### config.mk
export PLATFORM = asap7
export DESIGN_NAME = axi_lite_master_bridge
export DESIGN_NICKNAME = d
export VERILOG_FILES = /design/src/rtl/axi_lite_master_bridge.sv
export SDC_FILE = /design/constraint.sdc
export NUM_CORES = 1
export LEC_CHECK = 0
export ABC_AREA = 1
export ABC_CLOCK_PERIOD_IN_PS = 410
export BUFFER_PORTS_ARGS = -buffer_cell BUFx2_ASAP7_75t_R
export CAP_MARGIN = 20
export CORE_UTILIZATION = 30
export CORNER = TC
export DETAILED_ROUTE_END_ITERATION = 10
export GPL_TIMING_DRIVEN = 0
export HOLD_SLACK_MARGIN = 6.0
export SYNTH_ARGS = -nofsm -noshare
export SYNTH_HDL_FRONTEND = slang
export SYNTH_SLANG_ARGS = --single-unit
### constraint.sdc
# times in ps, capacitances in fF
create_clock -name i_axi_clk -period 410 [get_ports i_axi_clk]
set_clock_uncertainty 10 [all_clocks]
set_input_delay 41 -clock i_axi_clk [delete_from_list [all_inputs] [get_ports i_axi_clk]]
set_output_delay 41 -clock i_axi_clk [all_outputs]
set_load 1 [all_outputs]
### src/rtl/axi_lite_master_bridge.sv
// Single-beat command-to-AXI4-Lite initiator bridge.
// One outstanding transaction, response returned on a one-cycle strobe.
module axi_lite_master_bridge #(
    parameter int ADDR_WIDTH     = 32,
    parameter int DATA_WIDTH     = 32,
    parameter int STROBE_WIDTH   = DATA_WIDTH / 8,
    parameter int TIMEOUT_CYCLES = 1024
) (
    input  logic                    i_axi_clk,
    input  logic                    i_axi_rst,
    input  logic                    i_cmd_stb,
    output logic                    o_cmd_rdy,
    input  logic                    i_cmd_wr,
    input  logic [ADDR_WIDTH-1:0]   i_cmd_addr,
    input  logic [DATA_WIDTH-1:0]   i_cmd_data,
    input  logic [STROBE_WIDTH-1:0] i_cmd_strb,
    output logic                    o_rsp_stb,
    output logic [DATA_WIDTH-1:0]   o_rsp_data,
    output logic [1:0]              o_rsp_resp,
    output logic                    o_rsp_timeout,
    output logic                    o_awvalid,
    output logic [ADDR_WIDTH-1:0]   o_awaddr,
    input  logic                    i_awready,
    output logic                    o_wvalid,
    output logic [DATA_WIDTH-1:0]   o_wdata,
    output logic [STROBE_WIDTH-1:0] o_wstrb,
    input  logic                    i_wready,
    input  logic                    i_bvalid,
    input  logic [1:0]              i_bresp,
    output logic                    o_bready,
    output logic                    o_arvalid,
    output logic [ADDR_WIDTH-1:0]   o_araddr,
    input  logic                    i_arready,
    input  logic                    i_rvalid,
    input  logic [DATA_WIDTH-1:0]   i_rdata,
    input  logic [1:0]              i_rresp,
    output logic                    o_rready
);

    localparam int              CW     = $clog2(TIMEOUT_CYCLES + 2);
    localparam logic [CW-1:0]   TO_LIM = CW'(TIMEOUT_CYCLES);
    localparam bit              TO_EN  = (TIMEOUT_CYCLES != 0);

    typedef enum logic [2:0] {
        IDLE,
        WR_REQ,
        WR_RESP,
        RD_REQ,
        RD_RESP
    } state_e;

    state_e                  state_q, state_d;
    logic [ADDR_WIDTH-1:0]   addr_q, addr_d;
    logic [DATA_WIDTH-1:0]   wdata_q, wdata_d;
    logic [STROBE_WIDTH-1:0] wstrb_q, wstrb_d;
    logic                    awvalid_q, awvalid_d;
    logic                    wvalid_q, wvalid_d;
    logic                    bready_q, bready_d;
    logic                    arvalid_q, arvalid_d;
    logic                    rready_q, rready_d;
    logic                    rsp_stb_q, rsp_stb_d;
    logic [DATA_WIDTH-1:0]   rsp_data_q, rsp_data_d;
    logic [1:0]              rsp_resp_q, rsp_resp_d;
    logic                    rsp_to_q, rsp_to_d;
    logic [CW-1:0]           cnt_q, cnt_d;

    logic                    aw_ok;
    logic                    w_ok;
    logic                    timeout_hit;
    logic                    abort;

    assign o_cmd_rdy     = (state_q == IDLE) && i_axi_rst;
    assign o_awvalid     = awvalid_q;
    assign o_awaddr      = addr_q;
    assign o_wvalid      = wvalid_q;
    assign o_wdata       = wdata_q;
    assign o_wstrb       = wstrb_q;
    assign o_bready      = bready_q;
    assign o_arvalid     = arvalid_q;
    assign o_araddr      = addr_q;
    assign o_rready      = rready_q;
    assign o_rsp_stb     = rsp_stb_q;
    assign o_rsp_data    = rsp_data_q;
    assign o_rsp_resp    = rsp_resp_q;
    assign o_rsp_timeout = rsp_to_q;

    // A channel is finished once its valid has dropped or handshakes now.
    assign aw_ok       = !awvalid_q || i_awready;
    assign w_ok        = !wvalid_q || i_wready;
    assign timeout_hit = TO_EN && ((cnt_q + CW'(1)) == TO_LIM);

    always_comb begin
        state_d    = state_q;
        addr_d     = addr_q;
        wdata_d    = wdata_q;
        wstrb_d    = wstrb_q;
        awvalid_d  = awvalid_q;
        wvalid_d   = wvalid_q;
        bready_d   = bready_q;
        arvalid_d  = arvalid_q;
        rready_d   = rready_q;
        rsp_stb_d  = 1'b0;
        rsp_data_d = rsp_data_q;
        rsp_resp_d = rsp_resp_q;
        rsp_to_d   = rsp_to_q;
        cnt_d      = cnt_q;
        abort      = 1'b0;

        if (TO_EN && state_q != IDLE) begin
            cnt_d = cnt_q + CW'(1);
        end

        unique case (state_q)
            IDLE: begin
                if (i_cmd_stb) begin
                    addr_d  = i_cmd_addr;
                    wdata_d = i_cmd_data;
                    wstrb_d = i_cmd_strb;
                    cnt_d   = '0;
                    if (i_cmd_wr) begin
                        state_d   = WR_REQ;
                        awvalid_d = 1'b1;
                        wvalid_d  = 1'b1;
                    end else begin
                        state_d   = RD_REQ;
                        arvalid_d = 1'b1;
                    end
                end
            end
            WR_REQ: begin
                if (awvalid_q && i_awready) begin
                    awvalid_d = 1'b0;
                end
                if (wvalid_q && i_wready) begin
                    wvalid_d = 1'b0;
                end
                if (aw_ok && w_ok) begin
                    state_d  = WR_RESP;
                    bready_d = 1'b1;
                end else begin
                    abort = timeout_hit;
                end
            end
            WR_RESP: begin
                if (i_bvalid) begin
                    state_d    = IDLE;
                    bready_d   = 1'b0;
                    rsp_stb_d  = 1'b1;
                    rsp_data_d = '0;
                    rsp_resp_d = i_bresp;
                    rsp_to_d   = 1'b0;
                end else begin
                    abort = timeout_hit;
                end
            end
            RD_REQ: begin
                if (i_arready) begin
                    state_d   = RD_RESP;
                    arvalid_d = 1'b0;
                    rready_d  = 1'b1;
                end else begin
                    abort = timeout_hit;
                end
            end
            RD_RESP: begin
                if (i_rvalid) begin
                    state_d    = IDLE;
                    rready_d   = 1'b0;
                    rsp_stb_d  = 1'b1;
                    rsp_data_d = i_rdata;
                    rsp_resp_d = i_rresp;
                    rsp_to_d   = 1'b0;
                end else begin
                    abort = timeout_hit;
                end
            end
            default: begin
                state_d = IDLE;
            end
        endcase

        // Recovery abort: withdraw everything, report SLVERR with timeout flag.
        if (abort) begin
            state_d    = IDLE;
            awvalid_d  = 1'b0;
            wvalid_d   = 1'b0;
            bready_d   = 1'b0;
            arvalid_d  = 1'b0;
            rready_d   = 1'b0;
            rsp_stb_d  = 1'b1;
            rsp_data_d = '0;
            rsp_resp_d = 2'b10;
            rsp_to_d   = 1'b1;
        end
    end

    always_ff @(posedge i_axi_clk or negedge i_axi_rst) begin
        if (!i_axi_rst) begin
            state_q    <= IDLE;
            addr_q     <= '0;
            wdata_q    <= '0;
            wstrb_q    <= '0;
            awvalid_q  <= 1'b0;
            wvalid_q   <= 1'b0;
            bready_q   <= 1'b0;
            arvalid_q  <= 1'b0;
            rready_q   <= 1'b0;
            rsp_stb_q  <= 1'b0;
            rsp_data_q <= '0;
            rsp_resp_q <= 2'b00;
            rsp_to_q   <= 1'b0;
            cnt_q      <= '0;
        end else begin
            state_q    <= state_d;
            addr_q     <= addr_d;
            wdata_q    <= wdata_d;
            wstrb_q    <= wstrb_d;
            awvalid_q  <= awvalid_d;
            wvalid_q   <= wvalid_d;
            bready_q   <= bready_d;
            arvalid_q  <= arvalid_d;
            rready_q   <= rready_d;
            rsp_stb_q  <= rsp_stb_d;
            rsp_data_q <= rsp_data_d;
            rsp_resp_q <= rsp_resp_d;
            rsp_to_q   <= rsp_to_d;
            cnt_q      <= cnt_d;
        end
    end

endmodule

==> metrics.md, run 1 <==
| Metric | Value |
|---|---|
| Seq/Total Area, Yosys | 52.35% |
| Count leader, synth | INVx1 |
| Rows | 63 |
| CTS tree | done |
| Area leader, netlist | DFFASRHQNx1 |
| Hold depth | 6 |
| GRT Resource Usage Total | 7.831% |
| Clock sinks | 123 |
| Syn avg cell area | 0.1347 µm² |
| Worst Hold End | state_q[1]$_DFFE_PN0P_ |
| Post-CTS Setup Bufs | 0 |
| Final min period | 383.3 ps |
| Ys async rst share | 100.0% |
| Synth Instances | 661 |
| Reg2Reg Setup Slack | 43 ps |
| ANT cells | 0 |
| Final setup fails | 0 |
| CP top delay family | buffers and inverters |
| # DRC | 0 |
| Buf/Inv on CP | 3 |
| Dpl cell area | 117.4 µm² |
| Slowest Stage Delay on Critical Path | 84 ps |
| DP HPWL | 1711 µm |
| Top cell type's share of synthesized area | 52.35% |
| Top cells by area, synth | DFFASRHQNx1 52%, INVx1 8.0%, AO21x1 7.4% |
| CP Max Fanout | 10 |
| CTS Buf Count | 17 |
| IO buf count | 253 |
| Finished Layout Cells | 1419 |
| Drt wl/cell | 1.653 µm |
| Post-route setup TNS | 0 ps |
| Reg2reg start | cnt_q[1]$_DFF_PN0_ |
| Clock-pin slew on the worst setup and hold paths | 15 ps |
| GR peak layer | M3 |
| M2 Usage GRT | 15.48% |
| Core footprint | 292.1 µm² |
| HP Class | primary input to flip-flop |
| Crit share post-route | 93.49% |
| DR iter-0 viols | 91 |
| Cell variety after synth | 30 |
| Post-CTS Hold Buffers | 218 |
| Max IR drop VDD | 5.258 mV |
| Die outline height | 19.23 µm |
| H-tree levels | 4 |
| GRT M3 Usage | 16.54% |
| RSZ-0062 raised after global routing | false |
| Pre-Repair DR Iteration Count | 2 |
| Worst Setup Start Kind | flip-flop |
| Arr. time, crit path | 332 ps |
| M4 GRT Util | 2.562% |
| Placed insts | 1164 |
| Hold Path Origin | i_cmd_wr |
| Area Growth Syn to Fin | 55.93% |
| Data required, critical path | 359 ps |
| Post-synth top cells | 163 x INVx1, 123 x DFFASRHQNx1, 75 x AO21x1 |
| R2r endpoint | o_rsp_data[26]$_DFFE_PN0P_ |
| DIE AREA | 369.8 µm² |
| Clock root buffer | BUFx4 |
| Vias/cell | 5.637 |
| Max-cap violations | 0 |
| Layout cell share with drive strength beyond 1 | 47.18% |
| Clock Path Buffers | 2 |
| Leak Pwr | 103.8 nW |
| Top Ports | 255 |
| CP cell instances | INVx1 -> NOR2x1 -> BUFx2 -> AND2x2 -> BUFx2 |
| Final Power | 0.001759 W |
| Via count | 7999 |
| Post-synth top flop | DFFASRHQNx1 |
| Worst Tran Pin Value | 132.9 ps |
| RD Place Congestion | 0.5446 |
| Initial Utilization | 30.49% |
| R2R cell count | 11 |
| Vias in the first global route | 7925 |
| Final Max Tran Viols | 0 |
| Final Hold Fails | 0 |
| Critical Path Most Common Cell | BUFx2 |
| Routed wire length | 2346 µm |
| Max-slew headroom | 58.47% |
| Global-route wire length before repair | 3687 µm |
| Final nets | 1393 |
| WP depth | 5 |
| Synth Register Bits | 123 |
| Kind of critical path | flip-flop to output pin |
| Fin area | 138.9 µm² |
| Die width | 19.23 µm |
| Status | finished clean |
| Total global routing overflow | 0 |
| F_max | 2609 MHz |
| Worst skew pair latency | 84 ps |
| Synth Warn # | 1 |
| Worst Setup End Kind | output pin |
| Power Density | 12670 mW/mm² |
| DRT antenna net count | 0 |
| Post-Syn Area | 89.07 µm² |
| Post-CTS sizing | 0 |
| Largest net degree at the start of global routing | 48 |
| CP max stage cell | DFFASRHQNx1 |
## sequential cells by signal, indices dropped and copies added, names as in the netlist, 2 cells and up
signal,count
cnt_q,11
state_q,3
o_rsp_resp,2
o_wdata,32
o_rsp_data,32
o_wstrb,4
o_araddr,32
## report_power, final
part	internal, W	leakage [nW]	switching (W)
sequential	0.000494	19.7	0.0000637
clock	0.000213	7.10	0.000161
combinational	0.000410	77.0	0.000418
## layout by cell type, fill, tap and decap left out, types with 3 or more instances in the layout
cell type,instances
BUFx2,536
INVx1,163
DFFASRHQNx1,123
TIEHIx1,123
AO21x1,75
AND3x1,70
OAI21x1,45
OR3x1,35
BUFx10,18
NAND2x1,15
NOR2x1,13
AND2x2,8
OA21x2,8
NAND2x2,7
INVx3,6
OAI22x1,5
NOR2x2,3
AOI21x1,3
AO32x1,3
BUFx6f,3
AOI22x1,3
INVx4,3
INVx5,3
## cells by family after synthesis
| group | after synthesis | synth area share (%) |
|---|---|---|
| other | 1 | 0.04911 |
| buffers and inverters | 230 | 13.70 |
| AO/OA/AOI/OAI | 143 | 16.47 |
| flip-flops | 123 | 52.35 |
| AND/OR/NAND/NOR | 162 | 17.07 |
| XOR/XNOR | 2 | 0.3601 |
## layer usage
metal | routed length, µm | vias up | share of wire, %
M6 | 0 | 0 | 0
M2 | 787 | 4209 | 34
M4 | 196 | 182 | 8.4
M3 | 1182 | 454 | 50
M1 | - | 3154 | -
M5 | 179 | 0 | 7.6
M7 | 0 | - | 0
## through the flow
step | setup WS [ps] | util (%) | hold slack, ps
floorplan | 69.83 | - | 9.837
global placement | -16.62 | 39.89 | 46.10
detailed placement | 40.36 | 40.20 | 46.47
CTS | 23.25 | 47.42 | 6.551
global route | 4.704 | 47.55 | 6.601
finish | 26.68 | 47.55 | 10.64
## area by class of cell
cell class | count | area [µm²]
buffer | 64 | 4.884
clock buffer | 20 | 3.951
clock inverter | 12 | 1.254
fill | 1495 | 153.2
inverter | 166 | 7.319
multi-input combinational | 307 | 30.20
sequential | 123 | 46.63
tap | 126 | 3.674
tie | 123 | 5.380
timing repair buffer | 478 | 35.60
## worst max path at each step
stage / start / end / slack, ps
6_report: state_q[2]$_DFFE_PN0P_ / o_cmd_rdy / 27
3_5_place_dp: cnt_q[1]$_DFF_PN0_ / o_rsp_data[6]$_DFFE_PN0P_ / 40
3_3_place_gp: i_axi_rst / o_cmd_rdy / -17
2_1_floorplan: cnt_q[0]$_DFF_PN0_ / o_rsp_data[0]$_DFFE_PN0P_ / 70
4_1_cts: state_q[2]$_DFFE_PN0P_ / o_cmd_rdy / 23
5_1_grt: state_q[2]$_DFFE_PN0P_ / o_cmd_rdy / 5
## worst register-to-register path: stages, from the launching register on
cell and delay (ps):
DFFASRHQNx1 73, NOR2x2 31, NAND2x2 31, INVx3 15
NAND2x2 15, NAND2x2 11, NAND2x2 15, NOR2x2 18
NAND2x2 30, OAI21x1 40, BUFx6f 37, OAI21x1 19
(Power assumes the default switching activity.)
==> run 2: changes to the inputs <==
Settings changed: ABC_AREA 1 to unset.
==> run 2 against run 1 <==
  * Count of clock-buffer cells in the layout rose by 4
  * Global-route usage increased by 0.49 points
  * Sequential power increased by 2%
  * Synthesized cell count decreased by 1.2%
  * First-iteration DRC count up 85%
  * Register-to-register slack lost 31 ps
  * Combinational power grew 13%
  * Utilization fell by 0.85 points
  * Highest routed layer unchanged
==> metrics.md, run 2 <==
| Metric | Value |
|---|---|
| Post-synth top cells | 123 x DFFASRHQNx1, 120 x INVx1, 112 x AO21x1 |
| Post-synth top flop | DFFASRHQNx1 |
| Commonest non-fill, non-tap cell in the layout | BUFx2 |
| Data required, critical path | 464 ps |
| Clock Path Buffers | 2 |
| R2R cell count | 7 |
| Post-layout util | 46.70% |
| Fillers | 1551 |
| Rows | 63 |
| Final worst slack | 12.28 ps |
| WP depth | 7 |
| Vias/cell | 6.112 |
| Status | finished clean |
| DIE AREA | 372.0 µm² |
| CP Max Fanout | 10 |
| Synth Register Bits | 123 |
| Cell variety after synth | 31 |
| Global-route wire length before repair | 3910 µm |
| IO buf count | 254 |
| Pre-Repair DR Iteration Count | 3 |
| Setup crit end | o_rsp_resp[1]$_DFFE_PN0P_ |
| Dpl cell area | 118.0 µm² |
| Routed wire length | 2567 µm |
| DP HPWL | 1852 µm |
| Vias in the first global route | 7957 |
| Max IR drop VDD | 3.397 mV |
| Reg2reg start | cnt_q[1]$_DFF_PN0_ |
| Synth Instances | 653 |
| Ys async rst share | 100.0% |
| Post-Syn Area | 89.67 µm² |
| CP cell instances | OR5x1 -> OR4x2 -> OR4x1 -> AO221x2 -> BUFx6f -> OAI21x1 -> BUFx2 |
| DR iter-0 viols | 168 |
| Worst Tran Pin Value | 225.0 ps |
| Initial Utilization | 30.60% |
| Clock sinks | 123 |
| Final nets | 1351 |
| H-tree levels | 4 |
| Via count | 8416 |
| ANT cells | 0 |
| Final min period | 397.7 ps |
| Total global routing overflow | 0 |
| Post-route setup TNS | 0 ps |
| Pre-CTS setup slack | 24.51 ps |
| Worst Setup Start Kind | flip-flop |
| Clock root buffer | BUFx4 |
| Final Hold Fails | 0 |
| HP Class | primary input to flip-flop |
| Arr. time, crit path | 451 ps |
| Largest net degree at the start of global routing | 45 |
| Core footprint | 293.0 µm² |
| CTS Buf Count | 17 |
| Reg area | 46.63 µm² |
| Kind of critical path | flip-flop to flip-flop |
| RD Place Congestion | 0.5553 |
| Max-slew headroom | 29.70% |
| CTS tree | done |
| Top Ports | 255 |
| Critical path startpoint | cnt_q[1]$_DFF_PN0_ |
| RSZ-0062 raised after global routing | false |
| Leak Pwr | 105.2 nW |
| Layout cell share with drive strength beyond 1 | 49.72% |
| Seq/Total Area, Yosys | 52.00% |
| Worst skew pair latency | 84 ps |
| Post-CTS Setup Bufs | 0 |
| Syn avg cell area | 0.1373 µm² |
| Clock-pin slew on the worst setup and hold paths | 16 ps |
| Crit share post-route | 97.01% |
| DRT antenna net count | 0 |
| Die width | 19.29 µm |
| Worst hold slack | 12.22 ps |
| Reg2Reg Setup Slack | 12 ps |
| # DRC | 0 |
| Area leader, netlist | DFFASRHQNx1 |
| Count leader, synth | DFFASRHQNx1 |
| Area Growth Syn to Fin | 52.60% |
| Power Density | 13760 mW/mm² |
| Max-cap violations | 0 |
| Slowest Stage Delay on Critical Path | 76 ps |
| Synth Warn # | 1 |
| Top cells by area, synth | DFFASRHQNx1 52%, AO21x1 11%, AND3x1 7.1% |
| CP top delay family | simple AND/OR/NAND/NOR gates |
| Final setup fails | 0 |
| R2r endpoint | o_rsp_resp[1]$_DFFE_PN0P_ |
| Most frequent cells in the layout | 517 x BUFx2, 123 x DFFASRHQNx1, 123 x TIEHIx1 |
| Multi-input gate area | 31.70 µm² |
| Drt wl/cell | 1.864 µm |
| Top cell type's share of synthesized area | 52.00% |
| Final Max Tran Viols | 0 |
| Buf/Inv on CP | 2 |
| GRT Resource Usage Total | 8.320% |
| Fin area | 136.8 µm² |
| Die outline height | 19.29 µm |
| CP max stage cell | DFFASRHQNx1 |
| Worst Setup End Kind | flip-flop |
| F_max | 2514 MHz |
-- run 2: per-stage QoR --
| step | cells | power (W) |
|---|---|---|
| after detailed placement | 1157 | 0.001467 |
| final | 1377 | 0.001882 |
| after global placement | 1155 | 0.001461 |
| after global routing | 1377 | 0.001956 |
| after floorplan | 775 | 0.001162 |
| after CTS | 1376 | 0.001890 |
-- run 2: cell type report --
cell class              instances  share of cell area (%)
flip-flops and latches        123                   34.08
plain buffers                  78                   4.379
clock inverters                 8                  0.5008
well taps                     126                   2.685
inverters                     120                   3.836
repair buffers                445                   24.18
tie cells                     123                   3.932
clock buffers                  24                   3.250
multi-input cells             330                   23.16
-- run 2: worst register-to-register path, stage by stage (launching register included) --
cell	delay (ps)
DFFASRHQNx1	76
OR5x1	70
OR4x2	63
OR4x1	42
AO221x2	52
BUFx6f	35
OAI21x1	11
BUFx2	18
-- run 2: worst min path at each step --
| stage | startpoint | endpoint | slack, ps | cells after the start |
|---|---|---|---|---|
| 2_1_floorplan | i_axi_rst | cnt_q[0]$_DFF_PN0_ | 10 | 0 |
| 3_3_place_gp | o_rsp_timeout$_DFFE_PN0P_ | o_rsp_timeout$_DFFE_PN0P_ | 47 | 1 |
| 3_5_place_dp | o_rsp_timeout$_DFFE_PN0P_ | o_rsp_timeout$_DFFE_PN0P_ | 48 | 1 |
| 4_1_cts | i_rdata[30] | o_rsp_data[30]$_DFFE_PN0P_ | 6 | 4 |
| 5_1_grt | i_cmd_addr[0] | o_araddr[0]$_DFFE_PN0P_ | 8 | 5 |
| 6_report | i_cmd_data[30] | o_wdata[30]$_DFFE_PN0P_ | 12 | 5 |
-- run 2: what timing repair did --
action	CTS	global route
hold buffers	188	1
hold endpoints to repair	152	1
gates resized for setup	1	0
setup endpoints to repair	1	0
-- run 2: kinds of logic (layout without fill, tap and decap cells) --
family          Yosys count  after routing  synth area share, %
flops                   123            123                52.00
xor+xnor                  2              2               0.3577
simple gates            183            183                19.64
compound gates          145            145                15.35
buf+inv                 199            675                12.60
other cells               1            123              0.04878
-- run 2: metal layers --
layer  vias to the layer above  routed length [µm]  track usage, %
M1                        3171                   -               -
M2                        4520                 903           17.36
M3                         521                1275           17.25
M4                         204                 194           2.277
M5                           0                 193           3.883
M6                           0                   0               0
M7                           -                   0               0
-- run 2: report_power, final --
group | internal, W | switching, W
clock | 0.000228 | 0.000153
combinational | 0.000476 | 0.000456
sequential | 0.000514 | 0.0000550
total | 0.00122 | 0.000664
==> run 3: changes to the inputs <==
Settings changed: CTS_BUF_LIST set to BUFx8_ASAP7_75t_R.
==> run 3 against run 2 <==
  * Utilization shrank 3.0 points
  * Worst setup slack gained 7.9 ps
  * First-iteration DRC count grew 2.4%
  * Combinational power shrank 3.3%
  * Register-to-register slack gained 14 ps
  * Critical path type is now flip-flop to output pin
  * Largest power group unchanged
==> metrics.md, run 3 (synthesis gave the netlist of run 2 again) <==
| Metric | Value |
|---|---|
| Worst Setup Start Kind | flip-flop |
| Data required, critical path | 359 ps |
| Largest net degree at the start of global routing | 45 |
| Clock root buffer | BUFx8 |
| Crit share post-route | 95.07% |
| GRT Resource Usage Total | 8.076% |
| Max IR drop VDD | 3.179 mV |
| Most frequent cells in the layout | 404 x BUFx2, 123 x DFFASRHQNx1, 123 x TIEHIx1 |
| RSZ-0062 raised after global routing | false |
| Leak Pwr | 95.94 nW |
| CP cell instances | BUFx2 -> AND3x1 -> BUFx2 -> BUFx2 -> AND2x2 -> BUFx2 |
| Final min period | 389.8 ps |
| Final Hold Fails | 0 |
| Top Ports | 255 |
| RD Place Congestion | 0.5553 |
| Post-route setup TNS | 0 ps |
| Kind of critical path | flip-flop to output pin |
| DP HPWL | 1852 µm |
| Worst skew pair latency | 63 ps |
| Initial Utilization | 30.60% |
| DRT antenna net count | 0 |
| Post-layout util | 43.65% |
| DIE AREA | 372.0 µm² |
| Final nets | 1239 |
| Psw | 0.0006489 W |
| Finished Layout Cells | 1265 |
| H-tree levels | 4 |
| F_max | 2565 MHz |
| Global-route wire length before repair | 3765 µm |
| Worst Setup End Kind | output pin |
| Arr. time, crit path | 339 ps |
| Via count | 7860 |
| Max-cap violations | 0 |
| Clock-pin slew on the worst setup and hold paths | 16 ps |
| Rows | 63 |
| Sequential Power Share | 31.7% |
| Vias/cell | 6.213 |
| Core footprint | 293.0 µm² |
| Switch share | 36.20% |
| Final setup fails | 0 |
| Die width | 19.29 µm |
| HP Class | primary input to flip-flop |
| Layout cell share with drive strength beyond 1 | 44.60% |
| CP Max Fanout | 19 |
| Status | finished clean |
| Commonest non-fill, non-tap cell in the layout | BUFx2 |
| Int Power | 0.001144 W |
| IO buf count | 254 |
| Clock Path Buffers | 2 |
| Area Growth Syn to Fin | 42.65% |
| Fillers | 1569 |
| Power Density | 14020 mW/mm² |
| Final Max Tran Viols | 0 |
| Clock Power Share | 18.0% |
| ANT cells | 0 |
| # DRC | 0 |
| Clock sinks | 123 |
| Die outline height | 19.29 µm |
| CTS Buf Count | 17 |
| Comb pwr share | 50.3% |
| Pre-Repair DR Iteration Count | 3 |
| CTS tree | done |
| CP max stage cell | DFFASRHQNx1 |
| Slowest Stage Delay on Critical Path | 60 ps |
| DR iter-0 viols | 172 |
| Critical Path Most Common Cell | BUFx2 |
| Total global routing overflow | 0 |
| Placed insts | 1157 |
| Max-slew headroom | 67.96% |
| Vias in the first global route | 7440 |
| Routed wire length | 2477 µm |
| Worst Tran Pin Value | 102.5 ps |
| Drt wl/cell | 1.958 µm |
[run 3: layer usage]
layer  GRT usage [%]  vias up  wire, µm
M7                 0        -         0
M6                 0        0         0
M5             4.572        2       221
M4             2.490      216       205
M3             15.90      526      1175
M2             16.90     4169       874
M1                 -     2947         -
[run 3: through the flow]
| step | worst slack, ps | instance area [µm²] | power [W] | hold slack [ps] |
|---|---|---|---|---|
| floorplan | 49.75 | 95.00 | 0.001162 | 9.837 |
| global placement | 3.679 | 117.2 | 0.001461 | 47.04 |
| detailed placement | 24.51 | 118.0 | 0.001467 | 48.44 |
| CTS | 15.29 | 127.9 | 0.001803 | 11.17 |
| global route | 6.128 | 127.9 | 0.001867 | 10.94 |
| finish | 20.20 | 127.9 | 0.001793 | 13.92 |
[run 3: area by class of cell]
| type | count | area (µm²) | area share, % |
|---|---|---|---|
| tap | 126 | 3.674 | 2.872 |
| buffer | 78 | 5.978 | 4.673 |
| sequential | 123 | 46.63 | 36.45 |
| multi-input combinational | 330 | 31.70 | 24.78 |
| clock inverter | 12 | 0.8894 | 0.6953 |
| timing repair buffer | 333 | 24.92 | 19.48 |
| inverter | 120 | 5.249 | 4.104 |
| clock buffer | 20 | 3.499 | 2.736 |
| tie | 123 | 5.380 | 4.206 |
[run 3: worst paths after layout]
kind                       depth (start not counted)                 startpoint                          to  slack [ps]
max                                                6     state_q[2]$_DFFE_PN0P_                   o_cmd_rdy          20
min                                                4                   i_wready        o_wvalid$_DFFE_PN0P_          14
max reg2reg                                        6         cnt_q[1]$_DFF_PN0_         o_rsp_stb$_DFF_PN0_          26
min reg2reg                                        1  o_rsp_timeout$_DFFE_PN0P_   o_rsp_timeout$_DFFE_PN0P_          48
max in group asynchronous                          4                  i_axi_rst  o_rsp_data[28]$_DFFE_PN0P_         289
min in group asynchronous                          3                  i_axi_rst     o_wdata[16]$_DFFE_PN0P_          14
[run 3: worst max-delay path, delay by kind of cell (launching register included)]
kind / cells / cell delay, ps
buffers and inverters: 4 / 147
AND/OR/NAND/NOR: 2 / 64
flip-flops: 1 / 60
[run 3: power by group through the flow]
stage | Sequential [W] | Combinational (W) | Clock (W)
after floorplan | 0.000570 | 0.000593 | 0
after global placement | 0.000575 | 0.000886 | 0
after detailed placement | 0.000576 | 0.000891 | 0
after CTS | 0.000569 | 0.000906 | 0.000327
after global routing | 0.000576 | 0.000951 | 0.000339
final | 0.000569 | 0.000901 | 0.000323
[run 3: timing repair]
action,CTS,global route
resized for setup,0,0
setup buffers,0,0
endpoints found under the setup margin,1,0
endpoints found under the hold margin,115,0
hold buffers,77,0
